**config.mk**
```make
export PLATFORM = ihp-sg13g2
export DESIGN_NAME = dual_issue_relay_buffer
export DESIGN_NICKNAME = d
export VERILOG_FILES = /design/src/rtl/dual_issue_relay_buffer.sv
export SDC_FILE = /design/constraint.sdc
export NUM_CORES = 1
export LEC_CHECK = 0
export ABC_CLOCK_PERIOD_IN_PS = 2200
export BUFFER_PORTS_ARGS = -buffer_cell sg13g2_buf_2
export CAP_MARGIN = 30
export CELL_PAD_IN_SITES_DETAIL_PLACEMENT = 0
export CELL_PAD_IN_SITES_GLOBAL_PLACEMENT = 1
export CORE_UTILIZATION = 49
export CTS_BUF_LIST = sg13g2_buf_16
export DETAILED_ROUTE_END_ITERATION = 10
export HOLD_SLACK_MARGIN = 0.05
export PLACE_DENSITY_LB_ADDON = 0.12
export SETUP_SLACK_MARGIN = 0.3
export SLEW_MARGIN = 40
export SYNTH_ARGS = -nofsm -noshare
export SYNTH_HDL_FRONTEND = slang
export SYNTH_SLANG_ARGS = --single-unit
```
**constraint.sdc**
```tcl
create_clock -name clk -period 2.2 [get_ports clk]
set_input_delay 0.44 -clock clk [delete_from_list [all_inputs] [get_ports clk]]
set_output_delay 0.44 -clock clk [all_outputs]
set_load 0.005 [all_outputs]
```
**src/rtl/dual_issue_relay_buffer.sv**
```systemverilog
// Dual-issue relay stage: circular FIFO of single-instruction slots that offers
// the two oldest entries to the execute lanes, demoting to single issue on a hazard.
module dual_issue_relay_buffer #(
   parameter int IW       = 16,
   parameter int DEPTH    = 8,
   parameter int REG_W    = 3,
   parameter int DEST_LSB = 8,
   parameter int SRC1_LSB = 5,
   parameter int SRC2_LSB = 2,
   parameter int IMM_BIT  = 11,
   parameter int DUAL_EN  = 1
) (
   input  logic                       clk,
   input  logic                       rst,
   input  logic                       flush,
   input  logic                       in_valid,
   input  logic                       in_has1,
   input  logic [IW-1:0]              in_instr0,
   input  logic [IW-1:0]              in_instr1,
   output logic                       in_ready,
   input  logic                       out_ready,
   output logic                       out_valid0,
   output logic [IW-1:0]              out_instr0,
   output logic                       out_valid1,
   output logic [IW-1:0]              out_instr1,
   output logic                       issue_single,
   output logic [$clog2(DEPTH):0]     count,
   output logic [15:0]                single_cnt
);

   localparam int PW = $clog2(DEPTH);
   localparam int CW = PW + 1;

   logic [IW-1:0] mem_q [DEPTH];
   logic [PW-1:0] rd_ptr_q, rd_ptr_d, wr_ptr_q, wr_ptr_d;
   logic [PW-1:0] rd_ptr_p1_s, wr_ptr_p1_s;
   logic [CW-1:0] count_q, count_d;
   logic [CW-1:0] push_n_s, pop_n_s;
   logic [15:0]   single_cnt_q, single_cnt_d;
   logic          push_s, pop_s, hazard_s;

   // Register dependency between the older (a) and younger (b) head entries.
   function automatic logic hazard_f(input logic [IW-1:0] a, input logic [IW-1:0] b);
      logic [REG_W-1:0] a_dst, a_s1, a_s2, b_dst, b_s1, b_s2;
      a_dst = a[DEST_LSB +: REG_W];
      a_s1  = a[SRC1_LSB +: REG_W];
      a_s2  = a[SRC2_LSB +: REG_W];
      b_dst = b[DEST_LSB +: REG_W];
      b_s1  = b[SRC1_LSB +: REG_W];
      b_s2  = b[SRC2_LSB +: REG_W];
      hazard_f = (a_dst == b_dst) || (a_dst == b_s1) || (!b[IMM_BIT] && (a_dst == b_s2)) ||
                 (b_dst == a_s1) || (!a[IMM_BIT] && (b_dst == a_s2));
   endfunction

   assign rd_ptr_p1_s  = rd_ptr_q + PW'(1);
   assign wr_ptr_p1_s  = wr_ptr_q + PW'(1);
   assign out_instr0   = mem_q[rd_ptr_q];
   assign out_instr1   = mem_q[rd_ptr_p1_s];
   assign hazard_s     = hazard_f(out_instr0, out_instr1);
   assign out_valid0   = (count_q != CW'(0));
   assign out_valid1   = (DUAL_EN != 0) && (count_q >= CW'(2)) && !hazard_s;
   assign issue_single = (count_q >= CW'(2)) && !out_valid1;
   assign in_ready     = (count_q <= CW'(DEPTH - 2));
   assign count        = count_q;
   assign single_cnt   = single_cnt_q;

   assign push_s   = in_valid && in_ready;
   assign pop_s    = out_ready && out_valid0;
   assign push_n_s = in_has1 ? CW'(2) : CW'(1);
   assign pop_n_s  = out_valid1 ? CW'(2) : CW'(1);

   // Next-state for pointers, occupancy and the single-issue statistic.
   always_comb begin
      rd_ptr_d     = rd_ptr_q;
      wr_ptr_d     = wr_ptr_q;
      count_d      = count_q;
      single_cnt_d = single_cnt_q;
      if (flush) begin
         rd_ptr_d = PW'(0);
         wr_ptr_d = PW'(0);
         count_d  = CW'(0);
      end else begin
         if (push_s) begin
            wr_ptr_d = wr_ptr_q + push_n_s[PW-1:0];
         end else begin
            wr_ptr_d = wr_ptr_q;
         end
         if (pop_s) begin
            rd_ptr_d = rd_ptr_q + pop_n_s[PW-1:0];
         end else begin
            rd_ptr_d = rd_ptr_q;
         end
         count_d = count_q + (push_s ? push_n_s : CW'(0)) - (pop_s ? pop_n_s : CW'(0));
         if (pop_s && issue_single && (single_cnt_q != 16'hFFFF)) begin
            single_cnt_d = single_cnt_q + 16'd1;
         end else begin
            single_cnt_d = single_cnt_q;
         end
      end
   end

   // Control state registers.
   always_ff @(posedge clk or posedge rst) begin
      if (rst) begin
         rd_ptr_q     <= PW'(0);
         wr_ptr_q     <= PW'(0);
         count_q      <= CW'(0);
         single_cnt_q <= 16'd0;
      end else begin
         rd_ptr_q     <= rd_ptr_d;
         wr_ptr_q     <= wr_ptr_d;
         count_q      <= count_d;
         single_cnt_q <= single_cnt_d;
      end
   end

   // Slot storage; contents need no reset since occupancy gates their use.
   always_ff @(posedge clk) begin
      if (push_s && !flush) begin
         mem_q[wr_ptr_q] <= in_instr0;
         if (in_has1) begin
            mem_q[wr_ptr_p1_s] <= in_instr1;
         end
      end
   end

endmodule

```
==> results.md, run 1 <==
* Min setup slack post-route at -289 ps
* Routed via count divided by cell count at 6.08
* Crit path max fanout at 7
* Count of distinct cell types in the synthesized netlist at 36
* IO Pins at 94
* Max-fanout violation count at 1
* NumNets Final at 1524
* Tap cell count at 0
* Worst clock skew on the final layout at 6.04 ps
* Routability congestion estimate from global placement at 0.488
* Final Max Slew Viols at 0
* Number of hold-repair buffers added at the cts stage at 0
* Rel. slew slack at 83.7%
* Die extent in y at 228 um
* Syn. warnings at 1
* Number of diodes at 0
* Peak clock frequency supported by timing at 0.402 GHz
* Result of the run: finished, violations left
* Core Box Area at 36300 um^2
* Synthesized cell area at 18200 um^2
* Metal3 routing resource usage after global routing at 18.1%
* Die Outline Area at 51800 um^2
* Power density cells at 595 nW/um^2
* Signal arrival time at the worst endpoint at 2050 ps
* Final worst hold slack at 281 ps
* DRC violation count after routing at 0
* Clock transition at the registers of the reported paths at 20 ps
* Primary FF master, synth: sg13g2_dfrbpq_1
* Ratio of cells with drive above 1 in the final layout at 18.5%
* Initial antenna violation count at 0
* Fraction of the cycle the final worst path needs at 113%
* Via count of the routed design at 9053
* Slew of the pin with the lowest slew margin at 408 ps
* Setup repair after global routing missed its margin: yes
* CTS sink count at 154
* Cell leakage power at 975 nW
* Kind of start point of the critical path: register
* GR peak layer: Metal2
* Slack of the worst reg-to-reg path at -220 ps
* Grt ovf at 0
* Portion of the post-synthesis area used by sequential elements at 41.5%
* # port buffers at 93
* Deepest clock path buffer count at 3
* Width of the die at 228 um
* Global-route wire length before repair at 66.0 mm
* Area growth, synth to finish at 29.4%
* GR Metal2 Demand/Resource at 27.9%
* Number of buffers inserted during clock tree synthesis at 49
* Htree depth at 5
* GR Util All Layers at 11.3%
* Post-route cell area at 23500 um^2
* Row count at 50
* Maximum number of pins on one net before global-route repair at 17
* Estimated wirelength of the detail-placed design at 33.5 mm
* Crit path capture type: primary output
* Vias in the first global route at 8933
* Total routed wirelength at 44.7 mm
* Metal4 track demand over resource at 0.178%
* Cell count after synthesis at 1117
* Pre-antenna DRT Iters at 5
* Required time of the critical path at 1760 ps
* Final setup violation count at 19
* Avg Cell Area, Syn at 16.3 um^2
* CTS root buffer: sg13g2_buf_16
* Violations in the final reports: max-fanout violations, negative setup slack
* Initial core utilization at 50.0%
* Routed WL per cell at 30.0 um
* WS Path Type: register to primary output
* Number of nets with antenna violations after routing at 0
* Maximum resistive drop on vdd at 12400 uV
* Final number of hold-violating endpoints at 0
* Synthesis-stage register bit count at 154
* DR iter-0 viols at 478
* Max-cap violations at 0
* Min Tclk post-route at 2490 ps
* Type of the tightest min-delay check: register to register
* Worst skew pair latency at 290 ps
* Area of placed instances at 20400 um^2
* Clock tree from TritonCTS: built
==> final cells by class <==
cell class	instances	area [um^2]
timing repair buffer	316	3080
clock buffer	49	2220
sequential	154	7550
inverter	18	116
tie	128	929
multi-input combinational	819	9580
clock inverter	6	32.7
fill	1807	12800
==> metal layers <==
metal / vias up / wire length, um / share of wire [%]
Metal5: - / 0 / 0
Metal4: 0 / 1520 / 3.4
Metal3: 220 / 19700 / 44
Metal2: 4201 / 23400 / 52
Metal1: 4632 / - / -
==> registers in the layout, summed over array words and instances (netlist names) <==
signal      flops
count           4
mem_q         128
rd_ptr_q        3
single_cnt     16
wr_ptr_q        3
==> path summary, 6_finish.rpt <==
| check | start | end | cells past startpoint |
|---|---|---|---|
| max | rd_ptr_q[1] | out_valid1 | 16 |
| min | mem_q[3][8] | mem_q[3][8] | 2 |
| max reg2reg | rd_ptr_q[1] | count[2] | 20 |
| min reg2reg | mem_q[3][8] | mem_q[3][8] | 2 |
| max in group asynchronous | rst | wr_ptr_q[2] | 4 |
| min in group asynchronous | rst | single_cnt[8] | 2 |
==> report_power, final <==
group	internal (mW)	switching, mW	total, mW
Combinational	2.27	1.83	4.10
Clock	3.23	1.20	4.43
Sequential	5.00	0.452	5.45
Total	10.5	3.48	14.0
==> cells in the mapped netlist (9+ instances only) <==
| cell type | n | area [um^2] |
|---|---|---|
| sg13g2_nor3_1 | 16 | 145 |
| sg13g2_a221oi_1 | 10 | 145 |
| sg13g2_buf_1 | 103 | 748 |
| sg13g2_and2_1 | 77 | 699 |
| sg13g2_xnor2_1 | 23 | 334 |
| sg13g2_nand3_1 | 17 | 154 |
| sg13g2_mux4_1 | 36 | 1370 |
| sg13g2_a21o_1 | 12 | 152 |
| sg13g2_buf_2 | 9 | 81.6 |
| sg13g2_nor2b_1 | 50 | 454 |
| sg13g2_xor2_1 | 10 | 145 |
| sg13g2_dfrbpq_1 | 154 | 7540 |
| sg13g2_nor2_1 | 68 | 494 |
| sg13g2_inv_1 | 17 | 92.5 |
| sg13g2_o21ai_1 | 95 | 862 |
| sg13g2_mux2_1 | 96 | 1740 |
| sg13g2_a22oi_1 | 12 | 130 |
| sg13g2_a21oi_1 | 148 | 1340 |
| sg13g2_nand2_1 | 114 | 827 |
==> repair_timing <==
item / in CTS / in global routing
setup endpoints to repair: 105 / 118
setup buffers: 20 / 21
pin swaps: 16 / 13
endpoints found under the hold margin: 0 / 0
gates resized for setup: 63 / 47
==> per-stage QoR <==
stage               util, %  instances  TNS (ps)  power [mW]  setup WS (ps)
floorplan                 -       1244         0        7.79            264
global placement       56.2       1394      -280        9.08          -80.2
detailed placement     56.2       1394      -560        9.12           -119
CTS                    63.7       1469     -1090        13.8           -227
global route           64.8       1490     -5040        14.5           -409
finish                 64.8       1490     -2360        14.0           -289
==> placed cells by master, fill, tap and decap left out, drive strengths merged, types with 3 or more instances in the layout <==
cell      n
xor2     10
nand2b    7
buf     365
dfrbpq  154
or2       4
a22oi    12
nor2b    50
nand2   114
a21o     13
inv      24
a21oi   150
nor4      8
o21ai    95
and4      3
nor2     68
and2     77
nor3     17
tiehi   128
mux4     36
xnor2    23
nand3    17
mux2     96
or3       3
a221oi   10
==> worst max-delay path: stages (launching register included) <==
cell	delay, ps
sg13g2_dfrbpq_2	180
sg13g2_buf_8	80
sg13g2_buf_16	80
sg13g2_buf_1	70
sg13g2_inv_2	70
sg13g2_nor2_1	60
sg13g2_a221oi_1	180
sg13g2_buf_2	130
sg13g2_buf_1	90
sg13g2_a21o_1	110
sg13g2_a221oi_1	70
sg13g2_buf_2	100
sg13g2_or2_1	120
sg13g2_nor3_2	140
sg13g2_buf_2	130
sg13g2_buf_8	80
sg13g2_buf_8	60
==> cells by family after synthesis <==
logic type                Yosys count  share of synthesized area (%)
xor gates and xnor gates           33                           2.64
DFF                               154                           41.5
buffers and inverters             143                           6.62
muxes                             132                           17.1
other                               1                         0.0400
and+or+nand+nor                   374                           17.3
AOI/OAI and AO/OA                 280                           14.7
No activity file was read; power rests on OpenSTA's default activity.
==> inputs of run 2 (changes only) <==
--- a/config.mk
+++ b/config.mk
@@ -10,8 +10,8 @@
 export CAP_MARGIN = 30
 export CELL_PAD_IN_SITES_DETAIL_PLACEMENT = 0
 export CELL_PAD_IN_SITES_GLOBAL_PLACEMENT = 1
-export CORE_UTILIZATION = 49
-export CTS_BUF_LIST = sg13g2_buf_16
+export CORE_UTILIZATION = 40
+export CTS_BUF_LIST = sg13g2_buf_8
 export DETAILED_ROUTE_END_ITERATION = 10
 export HOLD_SLACK_MARGIN = 0.05
 export PLACE_DENSITY_LB_ADDON = 0.12
==> results.md, run 2 (synthesis results as in run 1) <==
* Result of the run: finished, violations left
* Violations in the final reports: max-fanout violations, negative setup slack
* Crit path capture type: primary output
* Pre-antenna DRT Iters at 4 (-1)
* Tap cell count at 0 (unchanged)
* Fraction of the cycle the final worst path needs at 111% (-1.8 points)
* Setup repair after global routing missed its margin: yes
* Max-cap violations at 0 (unchanged)
* Deepest clock path buffer count at 3 (unchanged)
* Post-route cell area at 22500 um^2 (-4.3%)
* Rel. slew slack at 86.0% (+2.3 points)
* Routed via count divided by cell count at 5.97 (-1.8%)
* Number of hold-repair buffers added at the cts stage at 0 (unchanged)
* Die Outline Area at 61500 um^2 (+19%)
* Logic gate share of total power at 34.1% (+4.7 points)
* Required time of the critical path at 1760 ps (about the same)
* Top register by number of flip-flops: mem_q
* Global-route wire length before repair at 68.1 mm (+3.1%)
* Wire length the detailed router placed on Metal2 at 23.8 mm (+1.7%)
* NumNets Final at 1501 (-1.5%)
* Initial antenna violation count at 0 (unchanged)
* Cell leakage power at 1490 nW (+53%)
* Number of nets with antenna violations after routing at 0 (unchanged)
* Min Tclk post-route at 2450 ps (-39.4 ps)
* Routability congestion estimate from global placement at 0.485 (-0.61%)
* CTS root buffer: sg13g2_buf_8
* Maximum resistive drop on vdd at 9920 uV (-20%)
* Overall power consumption at 12.2 mW (-13%)
* Filler cell count at 2586 (+43%)
* Slew of the pin with the lowest slew margin at 351 ps (-57.8 ps)
* Cell Int Power at 8.98 mW (-15%)
* Crit path max fanout at 8 (+1)
* Final setup violation count at 9 (-10)
* Maximum number of pins on one net before global-route repair at 17 (unchanged)
* Number of buffers inserted during clock tree synthesis at 49 (unchanged)
* Final number of hold-violating endpoints at 0 (unchanged)
* DRC violation count after routing at 0 (unchanged)
* IO Pins at 94 (unchanged)
* DR iter-0 viols at 412 (-14%)
* Clock tree from TritonCTS: built
* Commonest cells after routing, fill and taps aside: 151 x sg13g2_dfrbpq_1, 146 x sg13g2_a21oi_1, 139 x sg13g2_buf_2
* WS Path Type: register to primary output
* Clock transition at the registers of the reported paths at 30 ps (about the same)
* Number of diodes at 0 (unchanged)
* Initial core utilization at 41.1% (-9.0 points)
* Placement Setup Slack at -69.7 ps (+48.9 ps)
* Die extent in y at 248 um (+9.0%)
* Routed WL per cell at 31.2 um (+4.0%)
* Signal arrival time at the worst endpoint at 2010 ps (-40 ps)
* Power density cells at 541 nW/um^2 (-9.1%)
* Share of total power in the clock network at 21.2% (-11 points)
* Via count of the routed design at 8753 (-3.3%)
* Worst skew pair latency at 310 ps (+20 ps)
* Final Max Slew Viols at 0 (unchanged)
* # port buffers at 93 (unchanged)
* Sw power at 3.19 mW (-8.3%)
* Part of the total power dissipated in sequential elements at 44.7% (+5.7 points)
* Width of the die at 248 um (+9.0%)
* Kind of start point of the critical path: register
* Type of the tightest min-delay check: register to register
* Number of flip-flops under the largest register name at 128 (unchanged)
* Ratio of cells with drive above 1 in the final layout at 18.2% (-0.26 points)
* Htree depth at 5 (unchanged)
* Estimated wirelength of the detail-placed design at 34.7 mm (+3.5%)
* Row count at 55 (+10%)
* Worst clock skew on the final layout at 6.12 ps (+0.0783 ps)
* Metal4 wirelength from detailed routing at 727 um (-52%)
* Net switching share of the total power at 26.2% (+1.3 points)
* Peak clock frequency supported by timing at 0.408 GHz (+1.6%)
* Area growth, synth to finish at 23.9%
* Total routed wirelength at 45.7 mm (+2.4%)
* Most frequent standard cell in the layout excluding fill and tap cells: sg13g2_dfrbpq_1
* Min setup slack post-route at -249 ps (+39.4 ps)
* Core Box Area at 44200 um^2 (+22%)
* Vias in the first global route at 8960 (+0.30%)
* Grt ovf at 0 (unchanged)
* Max-fanout violation count at 1 (unchanged)
* Area of placed instances at 20300 um^2 (-0.65%)
* Length of routed Metal3 wiring at 21.2 mm (+7.4%)
* GR Util All Layers at 9.84% (-1.5 points)
* Core occupancy in the finished layout at 50.9% (-14 points)
* CTS sink count at 154 (unchanged)
[run 2: cell count changes in the layout (fill, tap and decap cells not counted), sizes merged]
cell	previous run	this run
buf	365	342
[run 2: final cells by class]
type	instances	area (um^2)	area share [%]
multi-input cells	819	9560	42.5
repair buffers	293	3170	14.1
tie cells	128	929	4.13
clock buffers	49	1160	5.14
flip-flops and latches	154	7550	33.6
inverters	18	105	0.468
clock inverters	6	32.7	0.145
[run 2: through the flow]
stage	TNS (ps)	std cells	hold slack, ps
after floorplan	0	1244	261
after global placement	-616	1379	273
after detailed placement	-593	1379	276
after CTS	-1070	1453	284
after global routing	-3210	1467	299
final	-1120	1467	285
[run 2: per-layer routing]
layer / global-route usage, % / vias up / part of all wire [%]
Metal4: 0 / 0 / 1.6
Metal1: - / 4591 / -
Metal5: 0 / - / 0
Metal3: 16.2 / 119 / 46
Metal2: 23.9 / 4043 / 52
[run 2: path summary, 6_finish.rpt]
| kind | startpoint | endpoint | slack [ps] | cells after the start |
|---|---|---|---|---|
| max | rd_ptr_q[1] | out_valid1 | -250 | 14 |
| min | mem_q[1][9] | mem_q[1][9] | 290 | 2 |
| max reg2reg | rd_ptr_q[1] | count[3] | -170 | 19 |
| min reg2reg | mem_q[1][9] | mem_q[1][9] | 290 | 2 |
| max in group asynchronous | rst | single_cnt[10] | 1280 | 4 |
| min in group asynchronous | rst | single_cnt[1] | 460 | 2 |
[run 2: power by group through the flow]
| stage | Combinational (mW) | Clock, mW | Sequential [mW] |
|---|---|---|---|
| after floorplan | 2.53 | 0 | 5.26 |
| after global placement | 3.60 | 0 | 5.47 |
| after detailed placement | 3.63 | 0 | 5.47 |
| after CTS | 3.99 | 2.60 | 5.45 |
| after global routing | 4.52 | 2.72 | 5.53 |
| final | 4.15 | 2.58 | 5.44 |
[run 2: timing repair]
| action | in CTS | in global routing |
|---|---|---|
| setup buffers | 19 | 14 |
| setup endpoints to repair | 107 | 157 |
| pin swaps | 9 | 14 |
| gates resized for setup | 79 | 41 |
[run 2: critical path, stage by stage, from the launching register on]
cell and delay, ps:
sg13g2_dfrbpq_2 190, sg13g2_buf_8 90, sg13g2_buf_16 70, sg13g2_mux2_1 170, sg13g2_mux4_1 240, sg13g2_buf_1 80, sg13g2_buf_1 70, sg13g2_a21oi_2 80
sg13g2_inv_1 80, sg13g2_xnor2_1 100, sg13g2_a21o_2 170, sg13g2_nor3_2 130, sg13g2_buf_8 110, sg13g2_buf_8 60, sg13g2_buf_8 60
==> inputs of run 3 (changes only) <==
--- a/config.mk
+++ b/config.mk
@@ -5,7 +5,7 @@
 export SDC_FILE = /design/constraint.sdc
 export NUM_CORES = 1
 export LEC_CHECK = 0
-export ABC_CLOCK_PERIOD_IN_PS = 2200
+export ABC_CLOCK_PERIOD_IN_PS = 2000
 export BUFFER_PORTS_ARGS = -buffer_cell sg13g2_buf_2
 export CAP_MARGIN = 30
 export CELL_PAD_IN_SITES_DETAIL_PLACEMENT = 0
==> constraint.sdc (replaced) <==
create_clock -name clk -period 2 [get_ports clk]
set_input_delay 0.4 -clock clk [delete_from_list [all_inputs] [get_ports clk]]
set_output_delay 0.4 -clock clk [all_outputs]
set_load 0.005 [all_outputs]
==> results.md, run 3 (synthesis results as in run 1) <==
* Max-cap violations at 0 (unchanged)
* Number of buffers inserted during clock tree synthesis at 49 (unchanged)
* Crit path top cell by count: sg13g2_buf_2
* Number of nets with antenna violations after routing at 0 (unchanged)
* Min setup slack post-route at -351 ps (-102 ps)
* DR iter-0 viols at 486 (+18%)
* # port buffers at 93 (unchanged)
* Clock tree from TritonCTS: built
* Cell leakage power at 1470 nW (-1.3%)
* Rel. slew slack at 84.6% (-1.4 points)
* CTS root buffer: sg13g2_buf_8
* CTS sink count at 154 (unchanged)
* Initial antenna violation count at 0 (unchanged)
* Result of the run: finished, violations left
* List of cells traversed by the critical path: buf_8 > and2_1 > xnor2_1 > buf_2 > buf_1 > buf_2 > mux2_2 > a21o_1 > a221oi_1 > a21o_1 > nor3_2 > buf_2 > nor2_2 > buf_2
* Total routed wirelength at 45.5 mm (-0.40%)
* Top register by number of flip-flops: mem_q
* Deepest clock path buffer count at 3 (unchanged)
* Grt ovf at 0 (unchanged)
* Final number of hold-violating endpoints at 0 (unchanged)
* Metal4 wirelength from detailed routing at 1.16 mm (+60%)
* Final Max Slew Viols at 0 (unchanged)
* Maximum number of pins on one net before global-route repair at 17 (unchanged)
* Number of hold-repair buffers added at the cts stage at 0 (unchanged)
* Core Box Area at 44200 um^2 (unchanged)
* DRC violation count after routing at 0 (unchanged)
* Worst clock skew on the final layout at 6.68 ps (+0.568 ps)
* Slew of the pin with the lowest slew margin at 386 ps (+35.6 ps)
* Htree depth at 5 (unchanged)
* Routed WL per cell at 30.2 um (-3.2%)
* Number of diodes at 0 (unchanged)
* Maximum resistive drop on vdd at 6680 uV (-33%)
* Clock transition at the registers of the reported paths at 30 ps (about the same)
* Pre-antenna DRT Iters at 5 (+1)
* Signal arrival time at the worst endpoint at 1950 ps (-60 ps)
* Length of routed Metal3 wiring at 21.5 mm (+1.3%)
* Worst skew pair latency at 310 ps (about the same)
* Via count of the routed design at 9066 (+3.6%)
* Post-route cell area at 22800 um^2 (+1.3%)
* Most frequent standard cell in the layout excluding fill and tap cells: sg13g2_dfrbpq_1
* Fraction of the cycle the final worst path needs at 118%
* Area of placed instances at 20600 um^2 (+1.7%)
* Routed via count divided by cell count at 6.00 (+0.63%)
* Tap cell count at 0 (unchanged)
* Vias in the first global route at 9248 (+3.2%)
* Delay of the slowest cell on the worst path at 200 ps (-40 ps)
* Area growth, synth to finish at 25.6%
* Power density cells at 589 nW/um^2 (+8.9%)
* Crit path max fanout at 6 (-2)
* Peak clock frequency supported by timing at 0.425 GHz
* IO Pins at 94 (unchanged)
* Type of the tightest min-delay check: register to register
* WS Path Type: register to primary output
* Die extent in y at 248 um (unchanged)
* Global-route wire length before repair at 67.9 mm (-0.30%)
* Routability congestion estimate from global placement at 0.516 (+6.3%)
* Estimated wirelength of the detail-placed design at 34.2 mm (-1.2%)
* Min Tclk post-route at 2350 ps
* GR Util All Layers at 9.76% (-0.075 points)
* Setup repair after global routing missed its margin: yes
* Ratio of cells with drive above 1 in the final layout at 18.9% (+0.74 points)
* CP max stage cell: sg13g2_dfrbpq_2
* Kind of start point of the critical path: register
* Die Outline Area at 61500 um^2 (unchanged)
* Final setup violation count at 26 (+17)
* Number of flip-flops under the largest register name at 128 (unchanged)
* Overall power consumption at 13.4 mW (+10%)
* NumNets Final at 1544 (+2.9%)
* Initial core utilization at 41.1% (unchanged)
* Max-fanout violation count at 1 (unchanged)
* Commonest cells after routing, fill and taps aside: 151 x sg13g2_dfrbpq_1, 147 x sg13g2_buf_1, 145 x sg13g2_a21oi_1
* Row count at 55 (unchanged)
* Required time of the critical path at 1600 ps (-160 ps)
* Violations in the final reports: max-fanout violations, negative setup slack
* Crit path capture type: primary output
* Width of the die at 248 um (unchanged)
* Wire length the detailed router placed on Metal2 at 22.9 mm (-3.9%)
==> run 3: cell count changes in the layout (fill, tap and decap cells not counted), sizes merged <==
cell / delta
buf: +43
==> run 3: worst paths after layout <==
kind                       cells past startpoint  slack [ps]        start       endpoint
min in group asynchronous                      2         420          rst  single_cnt[4]
min reg2reg                                    2         280  mem_q[5][9]    mem_q[5][9]
max in group asynchronous                      3        1260          rst    rd_ptr_q[0]
max                                           14        -350  rd_ptr_q[1]   issue_single
min                                            2         280  mem_q[5][9]    mem_q[5][9]
max reg2reg                                   18        -310  rd_ptr_q[1]  single_cnt[4]
==> run 3: critical path, delay by kind of cell (launching register included) <==
family,cells,cell delay (ps)
flops,1,200
simple gates,3,210
compound gates,3,420
mux,1,200
xor+xnor,1,100
buf+inv,6,500
==> run 3: report_power, final <==
part	switching, mW	internal, mW	total, mW
Sequential	0.507	5.49	6.00
Clock	1.03	1.80	2.83
Combinational	2.01	2.59	4.60
Total	3.55	9.88	13.4
==> run 3: per-stage QoR <==
stage / cells / worst slack [ps] / hold slack [ps] / setup TNS [ps] / utilization (%)
2_1_floorplan: 1244 / 64.2 / 261 / 0 / -
3_3_place_gp: 1412 / -240 / 274 / -3300 / 46.6
3_5_place_dp: 1412 / -219 / 277 / -3160 / 46.6
4_1_cts: 1499 / -349 / 280 / -4520 / 50.9
5_1_grt: 1510 / -480 / 297 / -9180 / 51.6
6_report: 1510 / -351 / 282 / -5530 / 51.6
==> run 3: cell type report <==
class	count	area, um^2
clock inverter	6	32.7
clock buffer	49	1160
fill	2582	21400
sequential	154	7550
inverter	18	112
multi-input combinational	819	9570
tie	128	929
timing repair buffer	336	3450
==> run 3: layer usage <==
| layer | GRT usage [%] | share of wire, % |
|---|---|---|
| Metal5 | 0 | 0.077 |
| Metal2 | 22.7 | 50 |
| Metal4 | 0 | 2.5 |
| Metal3 | 16.8 | 47 |
==> run 3: timing repair <==
| action | 4_1_cts | 5_1_grt |
|---|---|---|
| resized for setup | 87 | 42 |
| setup endpoints to repair | 153 | 169 |
| pin swaps | 21 | 15 |
| setup buffers | 32 | 11 |
